$ cat src/rtl/mc_fork_buf.sv
// Store-and-forward packet buffer with multicast fork: holds one packet, feeds head
// fields to the route decoder, then replays it once or twice (absorb-and-forward).
module mc_fork_buf #(
    parameter int         DATAW      = 64,
    parameter int         DEPTH      = 4,
    parameter logic [2:0] LOCAL_PORT = 3'd4
) (
    input  logic             clk,
    input  logic             rst,
    input  logic             in_valid,
    output logic             in_ready,
    input  logic [DATAW-1:0] in_data,
    input  logic             in_head,
    input  logic             in_tail,
    output logic             hdr_um_type,
    output logic [4:0]       hdr_addr0,
    output logic [19:0]      hdr_addr1,
    input  logic [2:0]       dec_port,
    input  logic [19:0]      dec_addr1_rm,
    input  logic             dec_fwdab_en,
    output logic             out_valid,
    input  logic             out_ready,
    output logic [DATAW-1:0] out_data,
    output logic             out_head,
    output logic             out_tail,
    output logic [2:0]       out_port,
    output logic             err_len
);
    localparam int AW = (DEPTH > 1) ? $clog2(DEPTH) : 1;
    localparam int CW = AW + 1;

    localparam logic [2:0] S_IDLE   = 3'd0;
    localparam logic [2:0] S_FILL   = 3'd1;
    localparam logic [2:0] S_ROUTE  = 3'd2;
    localparam logic [2:0] S_SEND_A = 3'd3;
    localparam logic [2:0] S_SEND_B = 3'd4;

    logic [2:0]       state;
    logic [DATAW-1:0] mem [DEPTH];
    logic [CW-1:0]    cnt;
    logic [AW-1:0]    rd_ptr;
    logic [AW-1:0]    wr_idx;
    logic [2:0]       rt_port;
    logic [19:0]      rt_addr1_rm;
    logic             rt_fwdab;
    logic             in_fire;
    logic             out_fire;
    logic             sending;
    logic             last_slot;
    logic             store_en;

    // Second-pass head carries the decoder's pruned multicast bitmap in [24:5].
    function automatic logic [DATAW-1:0] rewrite_addr1(input logic [DATAW-1:0] flit,
                                                       input logic [19:0]      bitmap);
        logic [DATAW-1:0] r;
        r       = flit;
        r[24:5] = bitmap;
        return r;
    endfunction

    assign sending   = (state == S_SEND_A) || (state == S_SEND_B);
    assign in_ready  = !rst && ((state == S_IDLE) || (state == S_FILL));
    assign in_fire   = in_valid && in_ready;
    assign out_valid = sending;
    assign out_fire  = out_valid && out_ready;
    assign last_slot = ({1'b0, rd_ptr} == (cnt - CW'(1)));
    assign out_head  = sending && (rd_ptr == '0);
    assign out_tail  = sending && last_slot;
    assign store_en  = in_fire && (((state == S_IDLE) && in_head) || (state == S_FILL));
    assign wr_idx    = (state == S_IDLE) ? '0 : cnt[AW-1:0];

    always_comb begin
        out_port = 3'd0;
        if (state == S_SEND_A)
            out_port = rt_fwdab ? LOCAL_PORT : rt_port;
        else if (state == S_SEND_B)
            out_port = rt_port;
    end

    always_comb begin
        out_data = mem[rd_ptr];
        if ((state == S_SEND_B) && (rd_ptr == '0))
            out_data = rewrite_addr1(mem[rd_ptr], rt_addr1_rm);
    end

    // Flit storage: not reset, validity is tracked by cnt.
    always_ff @(posedge clk) begin
        if (store_en)
            mem[wr_idx] <= in_data;
    end

    always_ff @(posedge clk) begin
        if (rst) begin
            state       <= S_IDLE;
            cnt         <= '0;
            rd_ptr      <= '0;
            rt_port     <= 3'd0;
            rt_addr1_rm <= 20'd0;
            rt_fwdab    <= 1'b0;
            hdr_um_type <= 1'b0;
            hdr_addr0   <= 5'd0;
            hdr_addr1   <= 20'd0;
            err_len     <= 1'b0;
        end else begin
            case (state)
                S_IDLE: begin
                    if (in_fire && in_head) begin
                        hdr_um_type <= in_data[DATAW-1];
                        hdr_addr1   <= in_data[24:5];
                        hdr_addr0   <= in_data[4:0];
                        cnt         <= CW'(1);
                        state       <= in_tail ? S_ROUTE : S_FILL;
                    end
                end
                S_FILL: begin
                    if (in_fire) begin
                        cnt <= cnt + CW'(1);
                        if (in_tail) begin
                            state <= S_ROUTE;
                        end else if (cnt == CW'(DEPTH - 1)) begin
                            // Truncate: the last slot becomes the tail, the rest is dropped in IDLE.
                            err_len <= 1'b1;
                            state   <= S_ROUTE;
                        end
                    end
                end
                S_ROUTE: begin
                    rt_port     <= dec_port;
                    rt_addr1_rm <= dec_addr1_rm;
                    rt_fwdab    <= dec_fwdab_en;
                    rd_ptr      <= '0;
                    state       <= S_SEND_A;
                end
                S_SEND_A: begin
                    if (out_fire) begin
                        if (last_slot) begin
                            rd_ptr <= '0;
                            state  <= rt_fwdab ? S_SEND_B : S_IDLE;
                        end else begin
                            rd_ptr <= rd_ptr + AW'(1);
                        end
                    end
                end
                S_SEND_B: begin
                    if (out_fire) begin
                        if (last_slot) begin
                            rd_ptr <= '0;
                            state  <= S_IDLE;
                        end else begin
                            rd_ptr <= rd_ptr + AW'(1);
                        end
                    end
                end
                default: state <= S_IDLE;
            endcase
        end
    end
endmodule

$ cat config.mk
export PLATFORM = asap7
export DESIGN_NAME = mc_fork_buf
export DESIGN_NICKNAME = d
export VERILOG_FILES = /design/src/rtl/mc_fork_buf.sv
export SDC_FILE = /design/constraint.sdc
export NUM_CORES = 1
export LEC_CHECK = 0
export ABC_AREA = 0
export BUFFER_PORTS_ARGS = -buffer_cell BUFx2_ASAP7_75t_R
export CAP_MARGIN = 10
export CORE_MARGIN = 0.75
export CORE_UTILIZATION = 42
export CORNER = WC
export DETAILED_ROUTE_END_ITERATION = 6
export GPL_TIMING_DRIVEN = 0
export PLACE_DENSITY = 0.71
export SYNTH_ARGS = -nofsm -noshare
export SYNTH_HDL_FRONTEND = slang
export SYNTH_SLANG_ARGS = --single-unit
$ cat constraint.sdc
# times in ps, capacitances in fF
create_clock -name clk -period 500 [get_ports clk]
set_input_delay 100 -clock clk [delete_from_list [all_inputs] [get_ports clk]]
set_output_delay 100 -clock clk [all_outputs]
set_load 2 [all_outputs]
$ cat asap7_excerpts/config.mk
# Some lines of asap7/config.mk
# The design's config.mk overrides what is set with ?=.
export DONT_USE_CELLS          = *x1p*_ASAP7* *xp*_ASAP7*
export DONT_USE_CELLS          += SDF* ICG*
export IO_PLACER_H             ?= M4
export IO_PLACER_V             ?= M5
export PLACE_DENSITY ?= 0.60
export MIN_ROUTING_LAYER       ?= M2
export MIN_CLK_ROUTING_LAYER   ?= M4
export MAX_ROUTING_LAYER       ?= M7
$ cat asap7_excerpts/tech.lef
# Some lines of asap7/lef/asap7_tech_1x_201209.lef
LAYER M2
  TYPE ROUTING ;
  DIRECTION HORIZONTAL ;
  WIDTH 0.018 ;
  PITCH 0.045 0.036 ;
END M2
LAYER M3
  TYPE ROUTING ;
  DIRECTION VERTICAL ;
  PITCH 0.036 ;
  WIDTH 0.018 ;
END M3
LAYER M4
  TYPE ROUTING ;
  DIRECTION HORIZONTAL ;
  PITCH 0.048 ;
  WIDTH 0.024 ;
END M4
LAYER M5
  TYPE ROUTING ;
  DIRECTION VERTICAL ;
  PITCH 0.048 ;
  WIDTH 0.024 ;
END M5
LAYER M6
  TYPE ROUTING ;
  DIRECTION HORIZONTAL ;
  PITCH 0.064 ;
  WIDTH 0.032 ;
END M6
LAYER M7
  TYPE ROUTING ;
  DIRECTION VERTICAL ;
  PITCH 0.064 ;
  WIDTH 0.032 ;
  TYPE ROUTING ;
  DIRECTION VERTICAL ;
END M7
# Some lines of asap7/lef/asap7sc7p5t_28_R_1x_220121a.lef
SITE asap7sc7p5t
  CLASS CORE ;
  SIZE 0.054 BY 0.270 ;
END asap7sc7p5t
$ cat asap7_excerpts/setRC.tcl
# Some lines of asap7/setRC.tcl
# Resistance in kohm and capacitance in fF, per um of wire. Final timing uses extracted values instead.
set_layer_rc -layer M2 -resistance 4.62311E-02 -capacitance 1.84542E-01
set_layer_rc -layer M3 -resistance 3.63251E-02 -capacitance 1.53955E-01
set_layer_rc -layer M4 -resistance 2.03083E-02 -capacitance 1.89434E-01
set_layer_rc -layer M5 -resistance 1.93005E-02 -capacitance 1.71593E-01
set_layer_rc -layer M6 -resistance 1.18619E-02 -capacitance 1.76146E-01
set_layer_rc -layer M7 -resistance 1.25311E-02 -capacitance 1.47030E-01
set_wire_rc -signal -resistance 3.23151E-02 -capacitance 1.73323E-01
set_wire_rc -clock -resistance 5.13971E-02 -capacitance 1.44549E-01
$ cat asap7_excerpts/cells.lib
/* An excerpt, not the whole library; the values are those that the flow read. Cells: for some kinds
   of gate, the type with the most total area after synthesis of run 1. It also covers part of the
   worst setup path after synthesis of run 1. Delay tables are given for some arcs of that path. Of
   an arc's conditions, only those that set its delay on the path are kept. Units and nominal
   conditions, the same in each file, are given once. Everything else is left out. */
/* asap7/lib/NLDM/asap7sc7p5t_AO_RVT_SS_nldm_211120.lib.gz */
library (asap7sc7p5t_AO_RVT_SS_nldm_211120) {
  delay_model : table_lookup;
  capacitive_load_unit (1,ff);
  leakage_power_unit : "1pW";
  time_unit : "1ps";
  voltage_unit : "1V";
  nom_temperature : 100;
  nom_voltage : 0.63;
  operating_conditions (PVT_0P63V_100C) {
    process : 1;
    temperature : 100;
    voltage : 0.63;
  }
  cell (AO21x1_ASAP7_75t_R) {
    area : 0.08748;
    leakage_power () {
      value : 1595.57;
    }
    pin (Y) {
      direction : output;
      function : "(A1 * A2) + (B)";
    }
    pin (A1) {
      direction : input;
      capacitance : 0.514506;
    }
    pin (A2) {
      direction : input;
      capacitance : 0.528252;
    }
    pin (B) {
      direction : input;
      capacitance : 0.529141;
    }
  }
}
/* asap7/lib/NLDM/asap7sc7p5t_OA_RVT_SS_nldm_211120.lib.gz */
library (asap7sc7p5t_OA_RVT_SS_nldm_211120) {
  lu_table_template (delay_template_7x7_x1) {
    variable_1 : input_net_transition;
    variable_2 : total_output_net_capacitance;
  }
  cell (OA211x2_ASAP7_75t_R) {
    area : 0.11664;
    leakage_power () {
      value : 2244.72;
    }
    pin (Y) {
      direction : output;
      function : "(A1 * B * C) + (A2 * B * C)";
      timing () {
        related_pin : "C";
        timing_sense : positive_unate;
        timing_type : combinational;
        when : "(A1 * A2 * B)";
        cell_fall (delay_template_7x7_x1) {
          index_1 ("5, 10, 20, 40, 80, 160, 320");
          index_2 ("1.44, 2.88, 5.76, 11.52, 23.04, 46.08, 92.16");
          values ( \
            "55.3076, 61.622, 71.4805, 87.7391, 116.997, 173.55, 285.534", \
            "56.8892, 63.1709, 73.0247, 89.2667, 118.586, 175.052, 287.016", \
            "60.2558, 66.5479, 76.3532, 92.6877, 122.004, 178.452, 290.452", \
            "67.6786, 73.9354, 83.786, 100.105, 129.462, 185.945, 297.911", \
            "82.7357, 88.9136, 98.7675, 115.105, 144.441, 200.895, 312.886", \
            "109.168, 115.834, 126.065, 142.508, 171.878, 228.248, 340.224", \
            "146.833, 154.321, 165.662, 183.218, 213.314, 269.73, 381.673" \
          );
        }
      }
    }
    pin (A1) {
      direction : input;
      capacitance : 0.452518;
    }
    pin (A2) {
      direction : input;
      capacitance : 0.481403;
    }
    pin (B) {
      direction : input;
      capacitance : 0.364942;
    }
    pin (C) {
      direction : input;
      capacitance : 0.375156;
    }
  }
}
/* asap7/lib/NLDM/asap7sc7p5t_SEQ_RVT_SS_nldm_220123.lib */
library (asap7sc7p5t_SEQ_RVT_SS_nldm_220123) {
  cell (DFFHQNx1_ASAP7_75t_R) {
    area : 0.2916;
    leakage_power () {
      value : 3148.24;
    }
    pin (QN) {
      direction : output;
      function : "IQN";
    }
    pin (CLK) {
      direction : input;
      capacitance : 0.446638;
    }
    pin (D) {
      direction : input;
      capacitance : 0.524726;
    }
    ff (IQN,IQNN) {
      clocked_on : "CLK";
      next_state : "!D";
    }
  }
}
/* asap7/lib/NLDM/asap7sc7p5t_SIMPLE_RVT_SS_nldm_211120.lib.gz */
library (asap7sc7p5t_SIMPLE_RVT_SS_nldm_211120) {
  lu_table_template (delay_template_7x7_x1) {
    variable_1 : input_net_transition;
    variable_2 : total_output_net_capacitance;
  }
  cell (NAND2x1_ASAP7_75t_R) {
    area : 0.08748;
    leakage_power () {
      value : 1019.9;
    }
    pin (Y) {
      direction : output;
      function : "(!A) + (!B)";
    }
    pin (A) {
      direction : input;
      capacitance : 0.924899;
    }
    pin (B) {
      direction : input;
      capacitance : 0.924444;
    }
  }
  cell (OR5x1_ASAP7_75t_R) {
    area : 0.11664;
    pin (Y) {
      direction : output;
      function : "(A) + (B) + (C) + (D) + (E)";
      timing () {
        related_pin : "D";
        timing_sense : positive_unate;
        timing_type : combinational;
        cell_fall (delay_template_7x7_x1) {
          index_1 ("5, 10, 20, 40, 80, 160, 320");
          index_2 ("0.72, 1.44, 2.88, 5.76, 11.52, 23.04, 46.08");
          values ( \
            "69.546, 76.6316, 87.8139, 105.88, 136.812, 193.92, 305.612", \
            "70.6704, 77.7571, 88.9359, 107.023, 137.926, 195.044, 306.767", \
            "72.6214, 79.7066, 90.896, 108.955, 139.894, 196.992, 308.696", \
            "75.9131, 82.9926, 94.1743, 112.245, 143.154, 200.287, 311.997", \
            "81.584, 88.6694, 99.8168, 117.873, 148.839, 205.947, 317.661", \
            "89.0666, 96.4455, 108.16, 126.682, 158.154, 215.469, 327.197", \
            "99.0578, 106.962, 119.133, 138.457, 170.528, 228.652, 341.015" \
          );
        }
      }
    }
    pin (A) {
      direction : input;
      capacitance : 0.483058;
    }
    pin (B) {
      direction : input;
      capacitance : 0.434739;
    }
    pin (C) {
      direction : input;
      capacitance : 0.433194;
    }
    pin (D) {
      direction : input;
      capacitance : 0.434474;
    }
    pin (E) {
      direction : input;
      capacitance : 0.47167;
    }
  }
}
After elaboration in Yosys (flattened, before gate mapping). Memory sizes are Yosys's and may differ from the RTL's. A register that Yosys moved wholly into a read port is not among the register bits. Cells that the tools add are included.

Add/subtract/negate cells: 3. Equality and inequality tests: 14. Mux-type cells: 26. Bitwise logic cells: 1. Reduce and logical (&&, ||, !) cells: 23.

Operator list (count): $mux W3 (14); $mux W25 (1); $pmux W3 S5 (1); $mux W2 (6); $ne A2 B2 Y1 const B (5); $eq A3 B2 Y1 const B (3); $logic_and A1 B1 Y1 (9); $reduce_and A7 Y1 (1); $pmux W3 S2 (1); $ne A2 B1 Y1 const B (2); $pmux W2 S2 (1); $reduce_and A2 Y1 (2); $reduce_and A4 Y1 (1); $reduce_bool A2 Y1 (2); $add A3 B1 Y3 const B (1); $eq A2 B3 Y1 (1); $eq A3 B1 Y1 const B (1); $eq A3 B3 Y1 const B (1); $logic_not A3 Y1 (1); $logic_or A1 B1 Y1 (3); $ne A3 B2 Y1 const B (1); $reduce_and A3 Y1 (1); $sub A3 B1 Y3 const B (1); $add A2 B1 Y2 const B (1); other kinds (5) (6).

Register bits: 59. Bits in writable memories: 256. Input port bits: 94. Output and inout port bits: 98. Memories: 1.

Memory list: mem (depth 4, bits a word 64, read ports 1, clocked after Yosys merged registers in 1, wr ports 1, line 39) `logic [DATAW-1:0] mem [DEPTH];`.

Depth between registers and ports, before layout. Gate-level depths: netlist of run 1.

Depth in word-level cells: 7. Gate-level depth with buffers: 10.

Worst setup path after synthesis of run 1. Ideal clock, no wire load.

Path kind: flip-flop to output port. From: reg state[1]. To: out out_data[10]. Data arrival time: 360.9 ps. Path slack: 39.1 ps. Cell stages (with the launch flop): 6. Buffers on the path: 1. Cells stage by stage: DFFHQNx1 -> INVx1 -> OR5x1 -> BUFx2 -> OA211x2 -> AOI21x1.

Cells in the longest elaborated chain, start to end: 3.

RTL lines: start, declared (line 38) `logic [2:0] state;`; start signal, assigned (line 112) `state <= in_tail ? S_ROUTE : S_FILL;`; start signal, assigned (line 138) `state <= rt_fwdab ? S_SEND_B : S_IDLE;`; $eq A3 B3 Y1 (line 82) `if ((state == S_SEND_B) && (rd_ptr == '0))`; $logic_and A1 B1 Y1 (line 82); $mux W25 (line 82); end, declared (line 23) `output logic [DATAW-1:0] out_data,`.

Every way passes these cells.

Final worst setup path of run 1.
From: reg rd_ptr[0]. To: out out_data[21].

Cells in the longest elaborated chain, start to end: 3.

RTL lines: start, declared (line 41) `logic [AW-1:0] rd_ptr;`; start signal, assigned (line 140) `rd_ptr <= rd_ptr + AW'(1);`; start signal, assigned (line 150) `rd_ptr <= rd_ptr + AW'(1);`; $logic_not A2 Y1 (line 82); $logic_and A1 B1 Y1 (line 82); $mux W25 (line 82).

Every way passes these cells.

The excerpt's cells in the synthesized netlist of run 1.
Cells by type: DFFHQNx1 (count 317, total area 92.437 µm²); AO21x1 (count 251, total area 21.957 µm²); OA211x2 (count 138, total area 16.096 µm²); NAND2x1 (count 167, total area 14.609 µm²); OR5x1 (count 1, total area 0.117 µm²); other types (22) (count 831, total area 68.162 µm²); all cells (count 1705, total area 213.378 µm²).

Worst setup path after synthesis of run 1, arc by arc. Ideal clock, no wire load.

Path kind: flip-flop to output port. Launch clock arrival: 0.0 ps.

Arcs: DFFHQNx1 (timing arc CLK -> QN, edges rise -> rise, slew at the input 0.0 ps, load capacitance 5.48 fF, arc delay 106.3 ps); INVx1 (timing arc A -> Y, edges rise -> fall, slew at the input 93.4 ps, load capacitance 2.39 fF, arc delay 42.5 ps); OR5x1 (timing arc D -> Y, edges fall -> fall, slew at the input 45.7 ps, load capacitance 1.01 fF, arc delay 79.6 ps); BUFx2 (timing arc A -> Y, edges fall -> fall, slew at the input 29.5 ps, load capacitance 3.68 fF, arc delay 43.1 ps); OA211x2 (timing arc C -> Y, edges fall -> fall, slew at the input 25.8 ps, load capacitance 1.06 fF, arc delay 60.8 ps); AOI21x1 (timing arc B -> Y, edges fall -> rise, slew at the input 22.6 ps, load capacitance 2.00 fF, arc delay 28.6 ps).

Data arrival time: 360.9 ps. Required time: 400.0 ps. Path slack: 39.1 ps.

==> flow_summary.toml, run 1 <==
[floorplan]
die_area_sq_um = 578
start_util = 0.423
fp-row-count = 83
core_sq_um = 505
die_y_microns = 24.0
die_w_microns = 24.0
ios = 192

[drt]
wl_per_cell_microns = 2.45
first_pass_iters = 4
vias = 15800
wl_mm = 5.24
via_per_inst = 7.38
ant_nets = 0
drc_errors = 0
drtIter0Drc = 399

[global_routing]
grt_max_degree = 23
grt_pass1_vias = 14700
track_usage = 0.108
grt-ovfl-total = 0
grt_pass1_wl_mm = 7.96

[power]
leakagePower_nw = 3730
combinationalPowerShare = 0.241
clkPwrFrac = 0.292
intPower_mw = 1.20
p_sw_frac = 0.257
p_switching_mw = 0.416
p_per_area_nw_per_um2 = 6420
seq_power_share = 0.467
ir_worst_vdd_mv = 3.81

[clocking]
cts_sinks = 317
clockBufferDepth = 3
clkLatencyLatePin_ps = 128
root_buffer = "BUFx8"
numCtsBuffers = 20
cts_tree = "built"
htreeDepth = 1
clk_pin_slew_worst_paths_ps = 24

[sta]
hold_viol_final = 0
setup_violations = 70
max_slew.worst_pin.slew_ps = 115
grt_setup_unrepaired = "true"
max_slew_margin = 0.640
finClkSkew_ps = 12.5
fin_setup_tns_ps = -6182
finalWorstSetupSlack_ps = -110
post-route-min-period_ps = 610
max_freq_mhz = 1640
timing.final.crit_share = 1.22
finalMaxSlewViolations = 0

[place]
dp_hpwl_mm = 3.66
place_area_sq_um = 232
dp_slack_ps = -42.1
port_buffers = 191
gp_congestion = 0.578

[yosys]
yosysSeqAreaShare = 0.433
yosysUniqueCellTypes = 27
avgSynthCellArea_sq_um = 0.125
synth_warnings = 1
syn-cell-area_sq_um = 213
syn_nets = 1799
ys_seq_elements = 317
syn_inst = 1705

[cells_and_area]
num_antenna_cells = 0
design_area_sq_um = 253
layout-drive-gt1-share = 0.435
fin_nets = 2052
syn2layout_area_growth_pct = 18.4

[worst_setup_path]
critPathArrivalTime_ps = 510
required_ps = 400
endpoint_kind = "output port"
critPathKind = "reg2out"
cp_max_fo = 10
startpoint_type = "register"
r2r_setup_slack_ps = 17

[outcome]
status = "finished with violations"
failed_checks = "negative setup slack"

[worst_hold_path]
hold_path.class = "in2reg"

[job]
drv_cap = 0
-- power by group through the flow --
stage | clock [mW] | combinational (mW) | sequential [mW]
floorplan | 0 | 0.288 | 0.772
global placement | 0 | 0.370 | 0.775
detailed placement | 0 | 0.373 | 0.776
CTS | 0.476 | 0.391 | 0.757
global route | 0.493 | 0.411 | 0.761
finish | 0.474 | 0.392 | 0.757
-- timing repair --
item                                   CTS  global route
hold buffers                             1             0
setup endpoints to repair               70           260
endpoints found under the hold margin    1             0
pin swaps                               30            21
cloned                                  14             2
setup buffers                           19             5
gates resized for setup                210            34
-- layout make-up --
type,instances,area (sq um)
clock inverters,7,0.846
inverters,173,7.70
clock buffers,28,7.70
well taps,166,4.84
fillers,2447,252
plain buffers,183,20.1
flip-flops and latches,317,92.4
multi-input cells,1031,98.3
repair buffers,232,20.8
-- kinds of logic after synthesis --
logic type | count (synthesis) | synth area share
compound gates | 576 | 0.270
simple gates | 455 | 0.188
buf+inv | 357 | 0.109
flops | 317 | 0.433
-- Yosys cell counts, drive strengths merged --
library cell	instances	area, sq um
AO22	1	0.131
INV	173	7.58
OR5	1	0.117
OA21	110	11.2
OR4	5	0.510
BUF	184	15.6
AO21	301	27.1
AND4	7	0.714
AO33	1	0.146
DFFHQN	317	92.4
OA33	1	0.146
NAND2	169	14.9
OR2	28	2.45
AOI21	24	2.80
AND3	48	4.23
OA211	138	16.1
NOR2	131	11.5
OR3	5	0.437
AND2	61	5.34
-- registers in the layout (all words and copies together), names as in the netlist, named ones only --
register,count
hdr_um_type,1
state,3
mem,256
err_len,1
hdr_addr1,20
rt_addr1_rm,20
rt_port,3
rd_ptr,2
hdr_addr0,5
cnt,3
rt_fwdab,1
-- layer usage --
layer  global-route usage  wire length (microns)  up-vias
M7                      0                      0        -
M6                      0                      0        0
M5                 0.0180                    120        0
M4                 0.0251                    548      130
M3                  0.227                   2580      978
M2                  0.251                   1990     8596
M1                      -                      -     6076
-- through the flow --
| step | total power [mW] | hold slack, ps | utilization | instances |
|---|---|---|---|---|
| floorplan | 1.06 | 75.1 | - | 1705 |
| global placement | 1.15 | 78.8 | 0.460 | 2062 |
| detailed placement | 1.15 | 79.0 | 0.460 | 2062 |
| CTS | 1.62 | 5.91 | 0.497 | 2131 |
| global route | 1.66 | 3.96 | 0.501 | 2137 |
| finish | 1.62 | 9.75 | 0.501 | 2137 |
-- critical path: stages, from the launching register on --
cell and delay (ps):
DFFHQNx1 82, BUFx6f 33, INVx4 9, OR5x1 87
BUFx6f 42, OA211x2 61, AOI21x1 26, BUFx3 36
-- placed cells by master, fill, tap and decap left out, types with 4 or more instances in the layout --
cell type  Yosys  layout
AO21x1       251     251
OA211x2      138     138
NOR2x1       131     122
AOI21x1       24      24
BUFx6f        23      32
BUFx2        140     255
OR2x2         28      28
DFFHQNx1     317     317
INVx1        172     169
NAND2x1      167     167
OR4x1          5       5
AND3x1        46      45
BUFx16f        0      18
BUFx3         19      82
AND2x2        61      61
OA21x2       110     110
BUFx12f        1      35
AND4x1         7       7
BUFx4f         1      13
NOR2x2         0       9
INVx3          0       4
OR3x1          5       4
AO21x2        50      50
-- worst paths after layout --
check,from,endpoint,cells past startpoint
setup / recovery,rd_ptr[0]$_SDFFE_PP0P_,out_data[21],7
hold / removal,in_data[53],mem[3][53]$_DFFE_PP_,2
setup reg to reg,state[2]$_SDFFE_PP0P_,mem[3][20]$_DFFE_PP_,9
hold reg to reg,err_len$_SDFFE_PP0P_,err_len$_SDFFE_PP0P_,1
No activity file was read; power rests on OpenSTA's default activity.
==> inputs of run 2 (changes only) <==
- CTS_BUF_LIST: default -> BUFx16f_ASAP7_75t_R
==> run 2 against run 1 <==
Power shrank 0.60%; first-iteration DRC count shrank 18%; combinational power is essentially flat; flip-flop and latch count is the same; design area grew 0.84%; register-to-register slack lost 2 ps; cell count grew 0.14%; hold slack gained 9.1 ps; maximum frequency grew 4.4%; setup slack gained 26 ps; clock skew shrank 2.9 ps; clock-buffer cell count shrank 6; the flow still finishes with violations (negative setup slack); highest routed layer unchanged.
==> flow_summary.toml, run 2 (synthesis results as in run 1) <==
[clocking]
root_buffer = "BUFx16f"
htreeDepth = 1
numCtsBuffers = 20
clockBufferDepth = 3
clkLatencyLatePin_ps = 101
clk_pin_slew_worst_paths_ps = 22
cts_tree = "built"
cts_sinks = 317

[worst_setup_path]
slowest_delay_ps = 100
critPathArrivalTime_ps = 484
startpoint_type = "register"
critical_path.top_delay_family = "buffers and inverters"
rr_worst_depth = 9
cp_max_fo = 6
r2r_setup_slack_ps = 15
crit_chain = "BUFx6f > BUFx12f > BUFx12f > AND2x2 > AO21x1 > OA211x2 > AOI21x1 > BUFx3"
endpoint_kind = "output port"
cp.depth = 8
crit_slowest_cell = "DFFHQNx1"
required_ps = 400
crit_top_cell = "BUFx12f"
worst-path-buf-inv = 4
critPathKind = "reg2out"

[worst_hold_path]
hold_path.class = "in2reg"
hold_depth = 2

[drt]
first_pass_iters = 4
ant_nets = 0
wl_mm = 5.27
via_per_inst = 7.34
drtIter0Drc = 326
vias = 15700
wl_per_cell_microns = 2.46
drc_errors = 0

[job]
drv_cap = 0

[cells_and_area]
layout_commonest_cell = "DFFHQNx1"
num_antenna_cells = 0
final_cell_count_no_fill = 2140
layout-drive-gt1-share = 0.442
final_core_util = 0.505
top_regs = "mem x256, hdr_addr1 x20, rt_addr1_rm x20"
fin_nets = 2055
largest_reg_flops = 256
nFillCells = 2451
mostFrequentLayoutCells = "317 x DFFHQNx1, 251 x BUFx2, 251 x AO21x1"
syn2layout_area_growth_pct = 19.4
largest-register = "mem"

[sta]
finClkSkew_ps = 9.56
hold_viol_final = 0
fin_setup_tns_ps = -4259
max_slew_margin = 0.619
timing.final.crit_share = 1.17
grt_setup_unrepaired = "true"
post-route-min-period_ps = 584
finalWorstSetupSlack_ps = -83.6
finalMaxSlewViolations = 0
setup_violations = 70
max_freq_mhz = 1710
max_slew.worst_pin.slew_ps = 122

[floorplan]
die_y_microns = 24.0
start_util = 0.423
die_w_microns = 24.0
fp-row-count = 83
die_area_sq_um = 578
ios = 192
core_sq_um = 505

[place]
place_inst = 2062
port_buffers = 191
dp_hpwl_mm = 3.66
gp_congestion = 0.578
dp_slack_ps = -42.1

[outcome]
status = "finished with violations"
failed_checks = "negative setup slack"

[global_routing]
grt_pass1_vias = 14700
grt_pass1_wl_mm = 8.00
track_usage = 0.108
grt-ovfl-total = 0
grt_max_degree = 23

[power]
p_per_area_nw_per_um2 = 6330
ir_worst_vdd_mv = 4.01
power_mw = 1.61
leakagePower_nw = 3810
[run 2: cell count changes in the layout (fill, tap and decap cells not counted), moves of 3 or more]
| cell | change |
|---|---|
| BUFx16f | +4 |
| INVx2 | +7 |
| BUFx12f | +8 |
| BUFx8 | -3 |
| NOR2x1 | -8 |
| NOR2x2 | +8 |
| BUFx10 | -3 |
| BUFx2 | -4 |
[run 2: timing repair]
action | 4_1_cts | 5_1_grt
pin swaps | 16 | 29
gates cloned | 19 | 1
setup endpoints to repair | 70 | 257
gates resized for setup | 236 | 54
setup buffers | 20 | 7
hold buffers | 0 | 0
[run 2: stage by stage]
step / hold slack [ps] / cell area [sq um]
2_1_floorplan: 75.1 / 213
5_1_grt: 14.3 / 255
6_report: 18.8 / 255
3_3_place_gp: 78.8 / 232
3_5_place_dp: 79.0 / 232
4_1_cts: 14.4 / 252
[run 2: per-layer routing]
layer	wire [microns]	part of all wire	up-vias	global-route usage
M7	0	0	-	0
M5	123	0.023	0	0.0193
M2	1990	0.38	8497	0.252
M1	-	-	6082	-
M4	556	0.11	122	0.0248
M3	2600	0.49	996	0.228
M6	0	0	0	0
[run 2: path summary, 6_finish.rpt]
check / from / to
max reg2reg: state[2]$_SDFFE_PP0P_ / mem[2][2]$_DFFE_PP_
max: register / out_data[23]
min reg2reg: err_len$_SDFFE_PP0P_ / err_len$_SDFFE_PP0P_
min: rst / err_len$_SDFFE_PP0P_
[run 2: area by class of cell]
cell class	instances	area [sq um]	share of cell area
Sequential cell	317	92.4	0.363
Multi-Input combinational cell	1031	98.9	0.388
Timing Repair Buffer	235	22.2	0.0870
Clock buffer	22	7.06	0.0277
Tap cell	166	4.84	0.0190
Buffer	183	20.5	0.0805
Clock inverter	13	1.20	0.00469
Inverter	173	7.74	0.0304
[run 2: where the power goes]
| group | switching, mW | internal, mW |
|---|---|---|
| combinational | 0.159 | 0.230 |
| clock | 0.218 | 0.245 |
| sequential | 0.0427 | 0.714 |
| total | 0.420 | 1.19 |
==> inputs of run 3 (changes only) <==
- MAX_ROUTING_LAYER: default -> M5
==> run 3 against run 2 <==
The run still ends with negative setup slack unresolved; flip-flop and latch count stayed put; design area about the same; hold slack improved by 0.35 ps; setup slack worse by 0.45 ps; maximum frequency about the same; sequential share of layout area is essentially flat; largest cell class unchanged.
==> flow_summary.toml, run 3 (synthesis results as in run 1) <==
[drt]
wl_per_cell_microns = 2.46
vias = 15700
wl_mm = 5.27
via_per_inst = 7.33
ant_nets = 0
drtIter0Drc = 351
first_pass_iters = 5
drc_errors = 0

[global_routing]
grt_pass1_wl_mm = 8.01
track_usage = 0.141
grt-ovfl-total = 0
grt_max_degree = 23
grt_pass1_vias = 14600

[place]
gp_congestion = 0.633
place_area_sq_um = 232
port_buffers = 191
dp_hpwl_mm = 3.66
place_inst = 2062

[cells_and_area]
seqCellArea_sq_um = 92.4
num_antenna_cells = 0
syn2layout_area_growth_pct = 19.5
layout_commonest_cell = "DFFHQNx1"
top_regs = "mem x256, hdr_addr1 x20, rt_addr1_rm x20"
largest-register = "mem"
multi_input_area_sq_um = 98.9
largest_reg_flops = 256
final_cell_count_no_fill = 2140
fin_nets = 2055
nFillCells = 2450
final_core_util = 0.505
layout-drive-gt1-share = 0.442
design_area_sq_um = 255
mostFrequentLayoutCells = "317 x DFFHQNx1, 251 x AO21x1, 250 x BUFx2"

[sta]
finalMaxSlewViolations = 0
max_slew_margin = 0.626
finClkSkew_ps = 8.42
max_slew.worst_pin.slew_ps = 120
max_freq_mhz = 1710
setup_violations = 70
timing.final.crit_share = 1.17
post-route-min-period_ps = 584
fin_setup_tns_ps = -4255
finalWorstSetupSlack_ps = -84.1
grt_setup_unrepaired = "true"
hold_viol_final = 0

[worst_setup_path]
required_ps = 400
cp_max_fo = 10
startpoint_type = "register"
critPathArrivalTime_ps = 484
endpoint_kind = "output port"
critPathKind = "reg2out"

[clocking]
root_buffer = "BUFx16f"
numCtsBuffers = 20
cts_sinks = 317
clkLatencyLatePin_ps = 100
clockBufferDepth = 3
cts_tree = "built"
htreeDepth = 1
clk_pin_slew_worst_paths_ps = 22

[power]
ir_worst_vdd_mv = 4.02
p_per_area_nw_per_um2 = 6320
leakagePower_nw = 3810

[floorplan]
ios = 192
die_y_microns = 24.0
die_area_sq_um = 578
core_sq_um = 505
die_w_microns = 24.0
start_util = 0.423
fp-row-count = 83

[outcome]
status = "finished with violations"
failed_checks = "negative setup slack"

[worst_hold_path]
hold_path.class = "in2reg"

[job]
drv_cap = 0
-- run 3: cell count changes in the layout (fill, tap and decap cells not counted) --
cell,before,now
BUFx3,80,82
INVx3,5,4
INVx4,1,2
BUFx2,251,250
NOR2x2,17,18
BUFx4f,11,9
NOR2x1,114,113
BUFx6f,33,34
-- run 3: per-stage QoR --
stage	hold slack, ps	power [mW]	setup slack, ps
after floorplan	75.1	1.06	39.1
after CTS	14.3	1.61	-87.0
after detailed placement	79.0	1.15	-42.1
final	19.2	1.61	-84.1
after global placement	78.8	1.15	-42.8
after global routing	14.2	1.65	-101
-- run 3: worst max-delay path, stage by stage (launching register included) --
cell and delay, ps:
DFFHQNx1 84, INVx1 32, OR5x1 95, BUFx6f 43, OA211x2 61, AOI21x1 27
BUFx3 36
-- run 3: path summary, 6_finish.rpt --
path,from,endpoint,slack [ps],cells after the start
worst min register to register,err_len$_SDFFE_PP0P_,err_len$_SDFFE_PP0P_,78,1
worst max register to register,state[2]$_SDFFE_PP0P_,mem[1][19]$_DFFE_PP_,18,10
worst max-delay path,state[1]$_SDFFE_PP0P_,out_data[21],-84,6
worst min-delay path,rst,err_len$_SDFFE_PP0P_,19,2
-- run 3: report_power, final --
part	internal, mW	switching (mW)	leakage, nW
registers	0.714	0.0427	955
clock network	0.245	0.217	170
logic	0.230	0.159	2690
total	1.19	0.419	3810
-- run 3: cell type report --
cell class	count	area share
plain buffers	183	0.0804
clock buffers	22	0.0277
clock inverters	13	0.00469
inverters	173	0.0304
multi-input cells	1031	0.388
flip-flops and latches	317	0.363
well taps	166	0.0190
repair buffers	235	0.0871
-- run 3: metal layers --
layer	routed length, microns	vias to the layer above	track usage	part of all wire
M1	-	6082	-	-
M2	2040	8559	0.257	0.39
M3	2580	923	0.227	0.49
M4	512	132	0.0205	0.097
M5	135	0	0.0207	0.026
M6	0	0	-	0
M7	0	-	-	0
-- run 3: repair_timing --
| action | CTS | global route |
|---|---|---|
| setup endpoints to repair | 70 | 257 |
| hold buffers | 0 | 0 |
| cloned | 19 | 1 |
| setup buffers | 20 | 7 |
| gates resized for setup | 236 | 57 |
| pin swaps | 16 | 30 |
